**src/rtl/reg_writeback_if.sv**
```systemverilog
// ----------------------------------------------------------------------------
// reg_writeback_if
//   Result handshake between the pipeline (producer) and the write-back unit.
//
//   Signals:
//     resValid  producer -> unit   result offered this cycle
//     resReady  unit -> producer   unit can accept a result (registered-only)
//     resReg    producer -> unit   destination register (already resolved)
//     resAlu    producer -> unit   ALU result
//     resMem    producer -> unit   load data
//     memToReg  producer -> unit   1 = write resMem, 0 = write resAlu
//
//   Modports:
//     master  the pipeline side that offers results
//     slave   the write-back unit that accepts them
// ----------------------------------------------------------------------------
interface reg_writeback_if;
   logic        resValid;
   logic        resReady;
   logic [4:0]  resReg;
   logic [31:0] resAlu;
   logic [31:0] resMem;
   logic        memToReg;

   modport master (
      output resValid, resReg, resAlu, resMem, memToReg,
      input  resReady
   );

   modport slave (
      input  resValid, resReg, resAlu, resMem, memToReg,
      output resReady
   );
endinterface

```
**src/rtl/reg_writeback.sv**
```systemverilog
// ----------------------------------------------------------------------------
// reg_writeback
//   Write-back unit for the MIPS core. Accepts ALU/load results through a
//   valid/ready handshake, buffers them in a DEPTH-entry FIFO and drains at
//   most one register-file write per cycle. Maintains a 32-bit pending-write
//   scoreboard for decode hazard detection.
//
//   Optional feature macro: REG_WB_BYPASS_EN
//     When defined, adds a combinational bypass search (qReg -> qHit/qData)
//     over the queued entries and the registered output stage.
//
//   Ports:
//     clk         single clock, rising edge
//     rst_n       asynchronous active-low reset
//     res_if      result handshake (slave side)
//     issueValid  decode reserves destination issueReg this cycle
//     issueReg    destination being reserved
//     wrStall     register-file write port unavailable this cycle
//     regWrite    register-file write enable (registered)
//     writeReg    register-file write address (registered)
//     writeData   register-file write data (registered)
//     busy        scoreboard, bit r = write to register r outstanding
//     qReg        bypass query address           (REG_WB_BYPASS_EN only)
//     qHit        queued write to qReg exists    (REG_WB_BYPASS_EN only)
//     qData       data of youngest write to qReg (REG_WB_BYPASS_EN only)
// ----------------------------------------------------------------------------
module reg_writeback #(
   parameter int DEPTH = 4
) (
   input  logic          clk,
   input  logic          rst_n,
   reg_writeback_if.slave res_if,
   input  logic          issueValid,
   input  logic [4:0]    issueReg,
   input  logic          wrStall,
   output logic          regWrite,
   output logic [4:0]    writeReg,
   output logic [31:0]   writeData,
   output logic [31:0]   busy
`ifdef REG_WB_BYPASS_EN
   ,
   input  logic [4:0]    qReg,
   output logic          qHit,
   output logic [31:0]   qData
`endif
);

   localparam int AW = $clog2(DEPTH);

   // Pointers carry one extra wrap bit so full and empty are distinguishable.
   logic [AW:0]  r_wr_ptr;
   logic [AW:0]  r_rd_ptr;
   logic [4:0]   r_q_reg  [DEPTH];
   logic [31:0]  r_q_data [DEPTH];

   logic         r_reg_write;
   logic [4:0]   r_write_reg;
   logic [31:0]  r_write_data;
   logic [31:0]  r_busy;

   logic         w_full;
   logic         w_empty;
   logic         w_accept;
   logic         w_push;
   logic         w_pop;
   logic [31:0]  w_wr_data;
   logic [AW-1:0] w_head;
   logic [31:0]  w_busy_set;
   logic [31:0]  w_busy_clr;

   assign w_empty = (r_wr_ptr == r_rd_ptr);
   assign w_full  = (r_wr_ptr[AW] != r_rd_ptr[AW]) &&
                    (r_wr_ptr[AW-1:0] == r_rd_ptr[AW-1:0]);

   // Ready is a pure function of the pointers: no path from wrStall/resValid.
   assign res_if.resReady = !w_full;

   assign w_accept  = res_if.resValid && !w_full;
   // Writes to $zero complete the handshake but never enter the queue.
   assign w_push    = w_accept && (res_if.resReg != 5'd0);
   assign w_pop     = !w_empty && !wrStall;
   assign w_wr_data = res_if.memToReg ? res_if.resMem : res_if.resAlu;
   assign w_head    = r_rd_ptr[AW-1:0];

   // NOTE: sequential state is updated with non-blocking assignments so every
   // register samples the pre-edge values of its sources.
   always_ff @(posedge clk or negedge rst_n) begin
      if (!rst_n) begin
         r_wr_ptr <= '0;
         r_rd_ptr <= '0;
      end else begin
         if (w_push) r_wr_ptr <= r_wr_ptr + 1'b1;
         if (w_pop)  r_rd_ptr <= r_rd_ptr + 1'b1;
      end
   end

   // NOTE: the storage array is deliberately not reset; the pointers alone
   // decide which entries are valid, so stale contents are never observed.
   always_ff @(posedge clk) begin
      if (w_push) begin
         r_q_reg[r_wr_ptr[AW-1:0]]  <= res_if.resReg;
         r_q_data[r_wr_ptr[AW-1:0]] <= w_wr_data;
      end
   end

   // Output stage: address/data hold their last values when nothing pops.
   always_ff @(posedge clk or negedge rst_n) begin
      if (!rst_n) begin
         r_reg_write  <= 1'b0;
         r_write_reg  <= 5'd0;
         r_write_data <= 32'd0;
      end else begin
         r_reg_write <= w_pop;
         if (w_pop) begin
            r_write_reg  <= r_q_reg[w_head];
            r_write_data <= r_q_data[w_head];
         end
      end
   end

   // NOTE: every signal written in a combinational block gets a default
   // first, so no path leaves it unassigned and no latch is inferred.
   always_comb begin
      w_busy_set = '0;
      w_busy_clr = '0;
      if (issueValid) w_busy_set[issueReg] = 1'b1;
      if (w_pop)      w_busy_clr[r_q_reg[w_head]] = 1'b1;
   end

   // Set wins over clear on the same edge; bit 0 is forced low.
   always_ff @(posedge clk or negedge rst_n) begin
      if (!rst_n) begin
         r_busy <= '0;
      end else begin
         r_busy <= ((r_busy & ~w_busy_clr) | w_busy_set) & ~32'd1;
      end
   end

   assign regWrite  = r_reg_write;
   assign writeReg  = r_write_reg;
   assign writeData = r_write_data;
   assign busy      = r_busy;

`ifdef REG_WB_BYPASS_EN
   logic [AW:0]   w_count;
   logic          w_q_hit;
   logic [31:0]   w_q_data;

   assign w_count = r_wr_ptr - r_rd_ptr;

   // Scan oldest to youngest (output stage first, then queue from head) so
   // the last match found is the youngest write.
   always_comb begin
      w_q_hit  = 1'b0;
      w_q_data = 32'd0;
      if (r_reg_write && (r_write_reg == qReg)) begin
         w_q_hit  = 1'b1;
         w_q_data = r_write_data;
      end
      for (int i = 0; i < DEPTH; i++) begin
         if (((AW+1)'(i) < w_count) &&
             (r_q_reg[r_rd_ptr[AW-1:0] + AW'(i)] == qReg)) begin
            w_q_hit  = 1'b1;
            w_q_data = r_q_data[r_rd_ptr[AW-1:0] + AW'(i)];
         end
      end
      if (qReg == 5'd0) begin
         w_q_hit  = 1'b0;
         w_q_data = 32'd0;
      end
   end

   assign qHit  = w_q_hit;
   assign qData = w_q_data;
`endif

endmodule

```
**src/flat_wrapper.sv**
```systemverilog
// flat-port wrapper written by rule: the top's interface ports become plain ports
module reg_writeback_flat 
#(
   parameter int DEPTH = 4
)
  (clk, rst_n, issueValid, issueReg, wrStall, regWrite, writeReg, writeData, busy, res_if_resValid, res_if_resReg, res_if_resAlu, res_if_resMem, res_if_memToReg, res_if_resReady);
  reg_writeback_if res_if_i ();
  input  logic clk;
  input  logic rst_n;
  input  logic issueValid;
  input  logic [4:0] issueReg;
  input  logic wrStall;
  output logic regWrite;
  output logic [4:0] writeReg;
  output logic [31:0] writeData;
  output logic [31:0] busy;
  input wire logic [$bits(res_if_i.resValid)-1:0] res_if_resValid;
  input wire logic [$bits(res_if_i.resReg)-1:0] res_if_resReg;
  input wire logic [$bits(res_if_i.resAlu)-1:0] res_if_resAlu;
  input wire logic [$bits(res_if_i.resMem)-1:0] res_if_resMem;
  input wire logic [$bits(res_if_i.memToReg)-1:0] res_if_memToReg;
  output wire logic [$bits(res_if_i.resReady)-1:0] res_if_resReady;
  assign res_if_i.resValid = res_if_resValid;
  assign res_if_i.resReg = res_if_resReg;
  assign res_if_i.resAlu = res_if_resAlu;
  assign res_if_i.resMem = res_if_resMem;
  assign res_if_i.memToReg = res_if_memToReg;
  assign res_if_resReady = res_if_i.resReady;
  reg_writeback #(.DEPTH(DEPTH)) u_core (.clk(clk), .rst_n(rst_n), .res_if(res_if_i), .issueValid(issueValid), .issueReg(issueReg), .wrStall(wrStall), .regWrite(regWrite), .writeReg(writeReg), .writeData(writeData), .busy(busy));
endmodule
```
**config.mk**
```make
export PLATFORM = asap7
export DESIGN_NAME = reg_writeback_flat
export DESIGN_NICKNAME = d
export VERILOG_FILES = /design/src/rtl/reg_writeback_if.sv /design/src/rtl/reg_writeback.sv /design/src/flat_wrapper.sv
export SDC_FILE = /design/constraint.sdc
export NUM_CORES = 1
export LEC_CHECK = 0
export ABC_AREA = 0
export BUFFER_PORTS_ARGS = -buffer_cell BUFx2_ASAP7_75t_R
export CORE_ASPECT_RATIO = 2
export CORE_UTILIZATION = 49
export CORNER = BC
export CTS_BUF_LIST = BUFx8_ASAP7_75t_R
export DETAILED_ROUTE_END_ITERATION = 16
export PLACE_DENSITY = 0.73
export SYNTH_ARGS = -nofsm -noshare
export SYNTH_HDL_FRONTEND = slang
export SYNTH_SLANG_ARGS = --single-unit
```
**constraint.sdc**
```tcl
# times in ps, capacitances in fF
create_clock -name clk -period 230 [get_ports clk]
set_clock_uncertainty 20 [all_clocks]
set_input_delay 46 -clock clk [delete_from_list [all_inputs] [get_ports clk]]
set_output_delay 46 -clock clk [all_outputs]
set_load 2 [all_outputs]
```
==> results of run 1 <==
layer usage:
metal	share of wire	vias up	global-route usage
M1	-	4445	-
M2	0.31	6185	0.201
M3	0.55	719	0.244
M4	0.095	135	0.0226
M5	0.042	0	0.0325
M6	0	0	0
M7	0	-	0
power by group through the flow:
stage | Sequential (W) | Combinational (W) | Clock (W)
2_1_floorplan | 0.00322 | 0.00356 | 0
3_3_place_gp | 0.00325 | 0.00419 | 0
3_5_place_dp | 0.00325 | 0.00422 | 0
4_1_cts | 0.00320 | 0.00462 | 0.00106
5_1_grt | 0.00328 | 0.00534 | 0.00110
6_report | 0.00325 | 0.00515 | 0.00106
synthesized netlist by cell type, drive strengths merged:
cell type,n
AND2,33
AND3,10
AO21,40
AO22,16
AO31,1
AO32,7
BUF,81
DFFASRHQN,75
DFFHQN,148
INV,156
NAND2,223
NOR2,14
OA21,186
OA211,74
OAI21,2
OR2,4
OR3,44
OR4,11
OR5,26
TIEHI,1
TIELO,1
XNOR2,6
XOR2,2
cells in the final DEF (no fill, tap or decap), types with 7 or more instances in the layout:
master,instances
NAND2x1,186
DFFHQNx1,148
AND2x2,33
BUFx12f,23
OA211x2,74
INVx1,165
NAND2x2,37
AO22x1,16
AO32x1,7
AO21x1,40
BUFx4f,8
TIEHIx1,75
BUFx8,28
AND3x1,9
BUFx6f,43
OA21x2,186
BUFx3,48
BUFx2,188
OR3x1,44
OR5x1,25
OR4x1,8
NOR2x1,12
DFFASRHQNx1,75
metrics by stage:
stage / setup TNS [ps] / setup slack [ps]
4_1_cts: -1377 / -24.1
5_1_grt: -3145 / -28.1
2_1_floorplan: -38.9 / -1.64
6_report: -2507 / -25.2
3_3_place_gp: -174 / -7.13
3_5_place_dp: -310 / -10.8
path summary, 6_finish.rpt:
kind / start / endpoint / slack [ps] / cells after the start
hold / removal: res_if_resAlu[7] / u_core.r_q_data[2][7] / 2 / 3
setup reg to reg: u_core.r_wr_ptr[0] / u_core.r_q_data[1][14] / -25 / 8
setup / recovery: u_core.r_wr_ptr[0] / u_core.r_q_data[1][14] / -25 / 8
min in group asynchronous: rst_n / u_core.busy[18] / 10 / 4
max in group asynchronous: rst_n / u_core.writeData[14] / 150 / 4
hold reg to reg: u_core.r_q_data[2][13] / u_core.r_q_data[2][13] / 25 / 2
worst min-delay path: cells and delay by family:
family	cells	cell delay (ps)
AOI/OAI and AO/OA	2	38
buffers and inverters	1	10
cell type report:
type	count	area [sq um]
Fill cell	1560	114
Multi-Input combinational cell	703	71.9
Sequential cell	223	71.6
Timing Repair Buffer	314	31.6
Inverter	156	6.87
Tap cell	184	5.37
Clock buffer	28	4.90
Tie cell	76	3.32
Clock inverter	12	0.525
logic make-up after synthesis:
logic type                Yosys count  synth area share
DFF                               223             0.466
other                               2          0.000569
buffers and inverters             237            0.0875
and+or+nand+nor                   365             0.214
AOI/OAI and AO/OA                 326             0.224
xor gates and xnor gates            8           0.00844
timing repair:
| item | 4_1_cts | 5_1_grt |
|---|---|---|
| gates cloned | 18 | 19 |
| pin swaps | 54 | 41 |
| hold buffers | 35 | 1 |
| setup endpoints to repair | 62 | 204 |
| setup buffers | 13 | 24 |
| hold endpoints to repair | 138 | 2 |
| resized for setup | 50 | 122 |
==> run summary, run 1 <==
Post-DP HPWL = 2330 um
Gate Count Post-Synth = 1161
Core Region = 310 sq um
I/O Buffers = 149
Non-Filler Instances = 1696
Area of the mapped netlist = 154 sq um
Leading area contributor after synthesis = DFFHQNx1
Via count = 11500
Iter 0 DRT Violations = 170
FP Rows = 92
Crit. End Element = flip-flop
Relative slew slack = 0.745
Clk sink count = 223
Wire per inst = 2.19 um
Fin Hold WS = 1.53 ps
Clk pwr share = 0.112
Initial Utilization = 0.496
Clock tree buffer depth = 3
Global-route wire length before repair = 5290 um
Inst Count DP = 1549
Seq pwr share = 0.343
DRT antenna net count = 0
Register area share after synthesis = 0.466
Vias in the first global route = 10500
Switching pwr = 0.00328 W
CP peak stage delay = 46 ps
CTS buffer count = 23
Outcome = finished with violations
Synth warn = 1
IO Count = 151
Max cap viols = 0
Skew-Pair Late Insertion Delay = 62 ps
Nets = 1577
Clock root buffer = BUFx8
Switch share = 0.346
Total grt overflow = 0
Area contributors post-synth = DFFHQNx1 (28%), DFFASRHQNx1 (18%), NAND2x1 (13%)
ANT cells = 0
RSZ-0062 raised after global routing = yes
Critical Path AT = 287 ps
Worst-path clk slew = 14 ps
Largest net degree at the start of global routing = 51
P&R area growth vs syn = 27.5%
Final Critical Period = 255 ps
Count of cell types in the netlist = 29
Kind of cell adding the most delay to the critical path = simple AND/OR/NAND/NOR gates
Max-slew violation count = 0
Slew @ Worst Pin = 81.6 ps
Crit-path slowest cell = DFFASRHQNx1
Failing checks = setup timing
Routed WL = 3720 um
Crit path buf inv count = 3
WL M2 = 1150 um
Power per cell area = 48300 nW/um^2
Die ar. = 393 sq um
M4 wire len = 355 um
Post-detailed-route DRC marker count = 0
TritonCTS clock tree = done
Proportion of layout cells with a drive suffix above 1 = 0.462
Yosys top cell area share = 0.281
Total iterations of the first detailed-routing run = 4
Largest register FFs = 128
Maximum clock rate = 3.92 GHz
Placer congestion estimate = 0.556
Wire length on M3 = 2060 um
Final cell utilization of the core = 0.633
Hold Crit Class = input pin to flip-flop
Worst setup SP type = flip-flop
Fin area = 196 sq um
Final hold violations = 0
Final setup fails = 180
Post-route worst setup slack = -25.2 ps
Period utilisation layout = 1.11
Crit path cell chain = XNOR2x2, AND3x4, BUFx3, OR4x2, BUFx6f, BUFx12f, NAND2x2, OA21x2
Crit path max fanout = 7
Die H = 27.1 um
Category of the most critical setup path = flip-flop to flip-flop
Area after DPL = 173 sq um
Total power draw = 0.00946 W
Static Leakage = 122 nW
Synth Area per Inst = 0.132 sq um
Drt via density = 6.77
Die width = 14.5 um
GRT Overall Usage = 0.104
VDD IR max = 12.6 mV
Critical path required time = 262 ps
Int Pwr = 0.00618 W
Logic gate share of total power = 0.545
Synthesized flop and latch total = 223
H-tree depth = 1
(Power assumes the default switching activity.)
==> run 2: changes to the inputs <==
--- a/config.mk
+++ b/config.mk
@@ -12,7 +12,7 @@
 export CORNER = BC
 export CTS_BUF_LIST = BUFx8_ASAP7_75t_R
 export DETAILED_ROUTE_END_ITERATION = 16
-export PLACE_DENSITY = 0.73
+export PLACE_DENSITY_LB_ADDON = 0.2
 export SYNTH_ARGS = -nofsm -noshare
 export SYNTH_HDL_FRONTEND = slang
 export SYNTH_SLANG_ARGS = --single-unit
==> run 2 against run 1 <==
Against the previous run: clock power up 11%; largest power group unchanged; via count up 0.12%; first-iteration DRC count up 25%; largest cell class is now flip-flops and latches; maximum frequency up 1.4%; utilization down 0.13 points; the flow still finishes with violations (setup timing); non-clock buffer count up 3; final area down 0.21%; sequential share of layout area up 0.076 points.
==> run summary, run 2 (synthesis results as in run 1) <==
Outcome = finished with violations
Failing checks = setup timing
Clock root buffer = BUFx8
Post-detailed-route DRC marker count = 0 (unchanged)
Core Region = 310 sq um (unchanged)
I/O Buffers = 149 (unchanged)
R2R Path End = u_core.r_q_data[1][13]
Static Leakage = 122 nW (+0.18%)
Placer congestion estimate = 0.558 (+0.38%)
Flop-to-flop setup slack = -21 ps (+4 ps)
Global-route wire length before repair = 5310 um (+0.26%)
Hold depth = 4 (+1)
Kind of cell adding the most delay to the critical path = flip-flops
Crit path max fanout = 2 (-5)
Hold Crit Class = input pin to flip-flop
Worst Hold Launch = issueReg[0]
Slew @ Worst Pin = 65.6 ps (-16.0 ps)
Crit-path slowest cell = DFFASRHQNx1
Post-DP HPWL = 2390 um (+2.6%)
GRT Overall Usage = 0.104 (about the same)
Period utilisation layout = 1.09 (-0.0148)
Proportion of layout cells with a drive suffix above 1 = 0.457 (-0.00476)
Die width = 14.5 um (unchanged)
H-tree depth = 1 (unchanged)
FP Rows = 92 (unchanged)
Dpl ws = -9.15 ps (+1.61 ps)
Drt via density = 6.75 (-0.29%)
Final Critical Period = 252 ps (-3.41 ps)
Max-slew violation count = 0 (unchanged)
CTS buffer count = 24 (+4.3%)
P&R area growth vs syn = 27.2%
Clk sink count = 223 (unchanged)
Most frequent cells in the layout = NAND2x1 (202), BUFx2 (196), OA21x2 (186), INVx1 (161), DFFHQNx1 (148)
Die ar. = 393 sq um (unchanged)
DRT antenna net count = 0 (unchanged)
Crit path cell chain = XOR2x2, AND3x4, BUFx6f, INVx2, BUFx3
Worst-path clk slew = 13 ps (about the same)
IO Count = 151 (unchanged)
Largest net degree at the start of global routing = 45 (-12%)
Power per cell area = 48200 nW/um^2 (-0.17%)
Via count = 11500 (+0.12%)
Largest register FFs = 128 (unchanged)
Wire per inst = 2.19 um (-0.25%)
Max cap viols = 0 (unchanged)
Skew-Pair Late Insertion Delay = 62 ps (about the same)
CP peak stage delay = 45 ps (about the same)
Final cell utilization of the core = 0.631 (-0.00132)
Relative slew slack = 0.795 (+0.0500)
Wire length on M3 = 2130 um (+3.2%)
Area after DPL = 173 sq um (about the same)
ANT cells = 0 (unchanged)
Worst setup SP type = flip-flop
Worst Reg-to-Reg Cells = 8 (unchanged)
Critical Path AT = 186 ps (-101 ps)
FILL cells = 1653 (+6.0%)
Crit. End Element = output port
Vias in the first global route = 10600 (+1.5%)
Routed WL = 3730 um (+0.16%)
Critical path required time = 164 ps (-98 ps)
Total grt overflow = 0 (unchanged)
VDD IR max = 11.6 mV (-7.5%)
Post-route worst setup slack = -21.8 ps (+3.41 ps)
Crit path buf inv count = 3 (unchanged)
TritonCTS clock tree = done
Final setup fails = 171 (-5.0%)
Category of the most critical setup path = flip-flop to output port
M4 wire len = 291 um (-18%)
Fin area = 196 sq um (-0.21%)
Fin Hold WS = 2.96 ps (+1.43 ps)
Commonest non-fill, non-tap cell in the layout = NAND2x1
Iter 0 DRT Violations = 212 (+25%)
Clock tree buffer depth = 3 (unchanged)
Initial Utilization = 0.496 (unchanged)
RSZ-0062 raised after global routing = yes
End of the worst hold path = u_core.busy[16]
Reg2reg start = u_core.r_wr_ptr[0]
WL M2 = 1190 um (+3.6%)
Final hold violations = 0 (unchanged)
Nets = 1581 (+0.25%)
Die H = 27.1 um (unchanged)
Maximum clock rate = 3.97 GHz (+1.4%)
Total iterations of the first detailed-routing run = 4 (unchanged)
## run 2: cell count changes in the layout (fill, tap and decap cells not counted), moves of 2 or more
| cell | before | now |
|---|---|---|
| BUFx12f | 23 | 19 |
| BUFx4f | 8 | 6 |
| NAND2x1 | 186 | 202 |
| BUFx8 | 28 | 32 |
| NAND2x2 | 37 | 21 |
| INVx1 | 165 | 161 |
| INVx2 | 3 | 5 |
| BUFx2 | 188 | 196 |
## run 2: worst min-delay path, delay by kind of cell
kind | cells | cell delay [ps]
buffers and inverters | 1 | 14
and+or+nand+nor | 2 | 24
AOI/OAI and AO/OA | 1 | 13
## run 2: layout make-up
class | instances | area, sq um | area share
Clock buffer | 32 | 5.60 | 0.0286
Clock inverter | 12 | 0.700 | 0.00358
Inverter | 156 | 6.85 | 0.0350
Multi-Input combinational cell | 703 | 71.0 | 0.363
Sequential cell | 223 | 71.6 | 0.366
Tap cell | 184 | 5.37 | 0.0274
Tie cell | 76 | 3.32 | 0.0170
Timing Repair Buffer | 317 | 31.2 | 0.159
## run 2: what timing repair did
action	CTS	global route
resized for setup	41	105
endpoints found under the hold margin	161	4
setup endpoints to repair	39	196
hold buffers	43	2
cloned	8	25
setup buffers	15	16
pin swaps	58	38
## run 2: worst max-delay path by stage
stage | to | depth (start not counted) | startpoint
6_report | res_if_resReady | 5 | u_core.r_wr_ptr[2]
5_1_grt | res_if_resReady | 5 | u_core.r_wr_ptr[2]
4_1_cts | res_if_resReady | 5 | u_core.r_wr_ptr[2]
3_5_place_dp | u_core.busy[4] | 6 | u_core.r_rd_ptr[1]
3_3_place_gp | u_core.busy[4] | 6 | u_core.r_rd_ptr[1]
2_1_floorplan | u_core.r_q_data[3][10] | 7 | u_core.r_wr_ptr[0]
## run 2: through the flow
stage | total power, W | setup TNS (ps) | cells
after floorplan | 0.00678 | -38.9 | 1235
final | 0.00942 | -1987 | 1703
after detailed placement | 0.00749 | -212 | 1550
after global placement | 0.00745 | -178 | 1550
after global routing | 0.00970 | -2363 | 1703
after CTS | 0.00895 | -921 | 1660
## run 2: where the power goes
group	switching, W	internal [W]	total (W)
clock network	0.000532	0.000643	0.00118
registers	0.000473	0.00275	0.00322
logic	0.00224	0.00278	0.00502
total	0.00325	0.00617	0.00942
## run 2: routing by layer
| layer | part of all wire | up-vias | global-route usage |
|---|---|---|---|
| M4 | 0.078 | 101 | 0.0199 |
| M5 | 0.033 | 0 | 0.0306 |
| M3 | 0.57 | 595 | 0.248 |
| M2 | 0.32 | 6346 | 0.200 |
| M7 | 0 | - | 0 |
| M1 | - | 4456 | - |
| M6 | 0 | 0 | 0 |
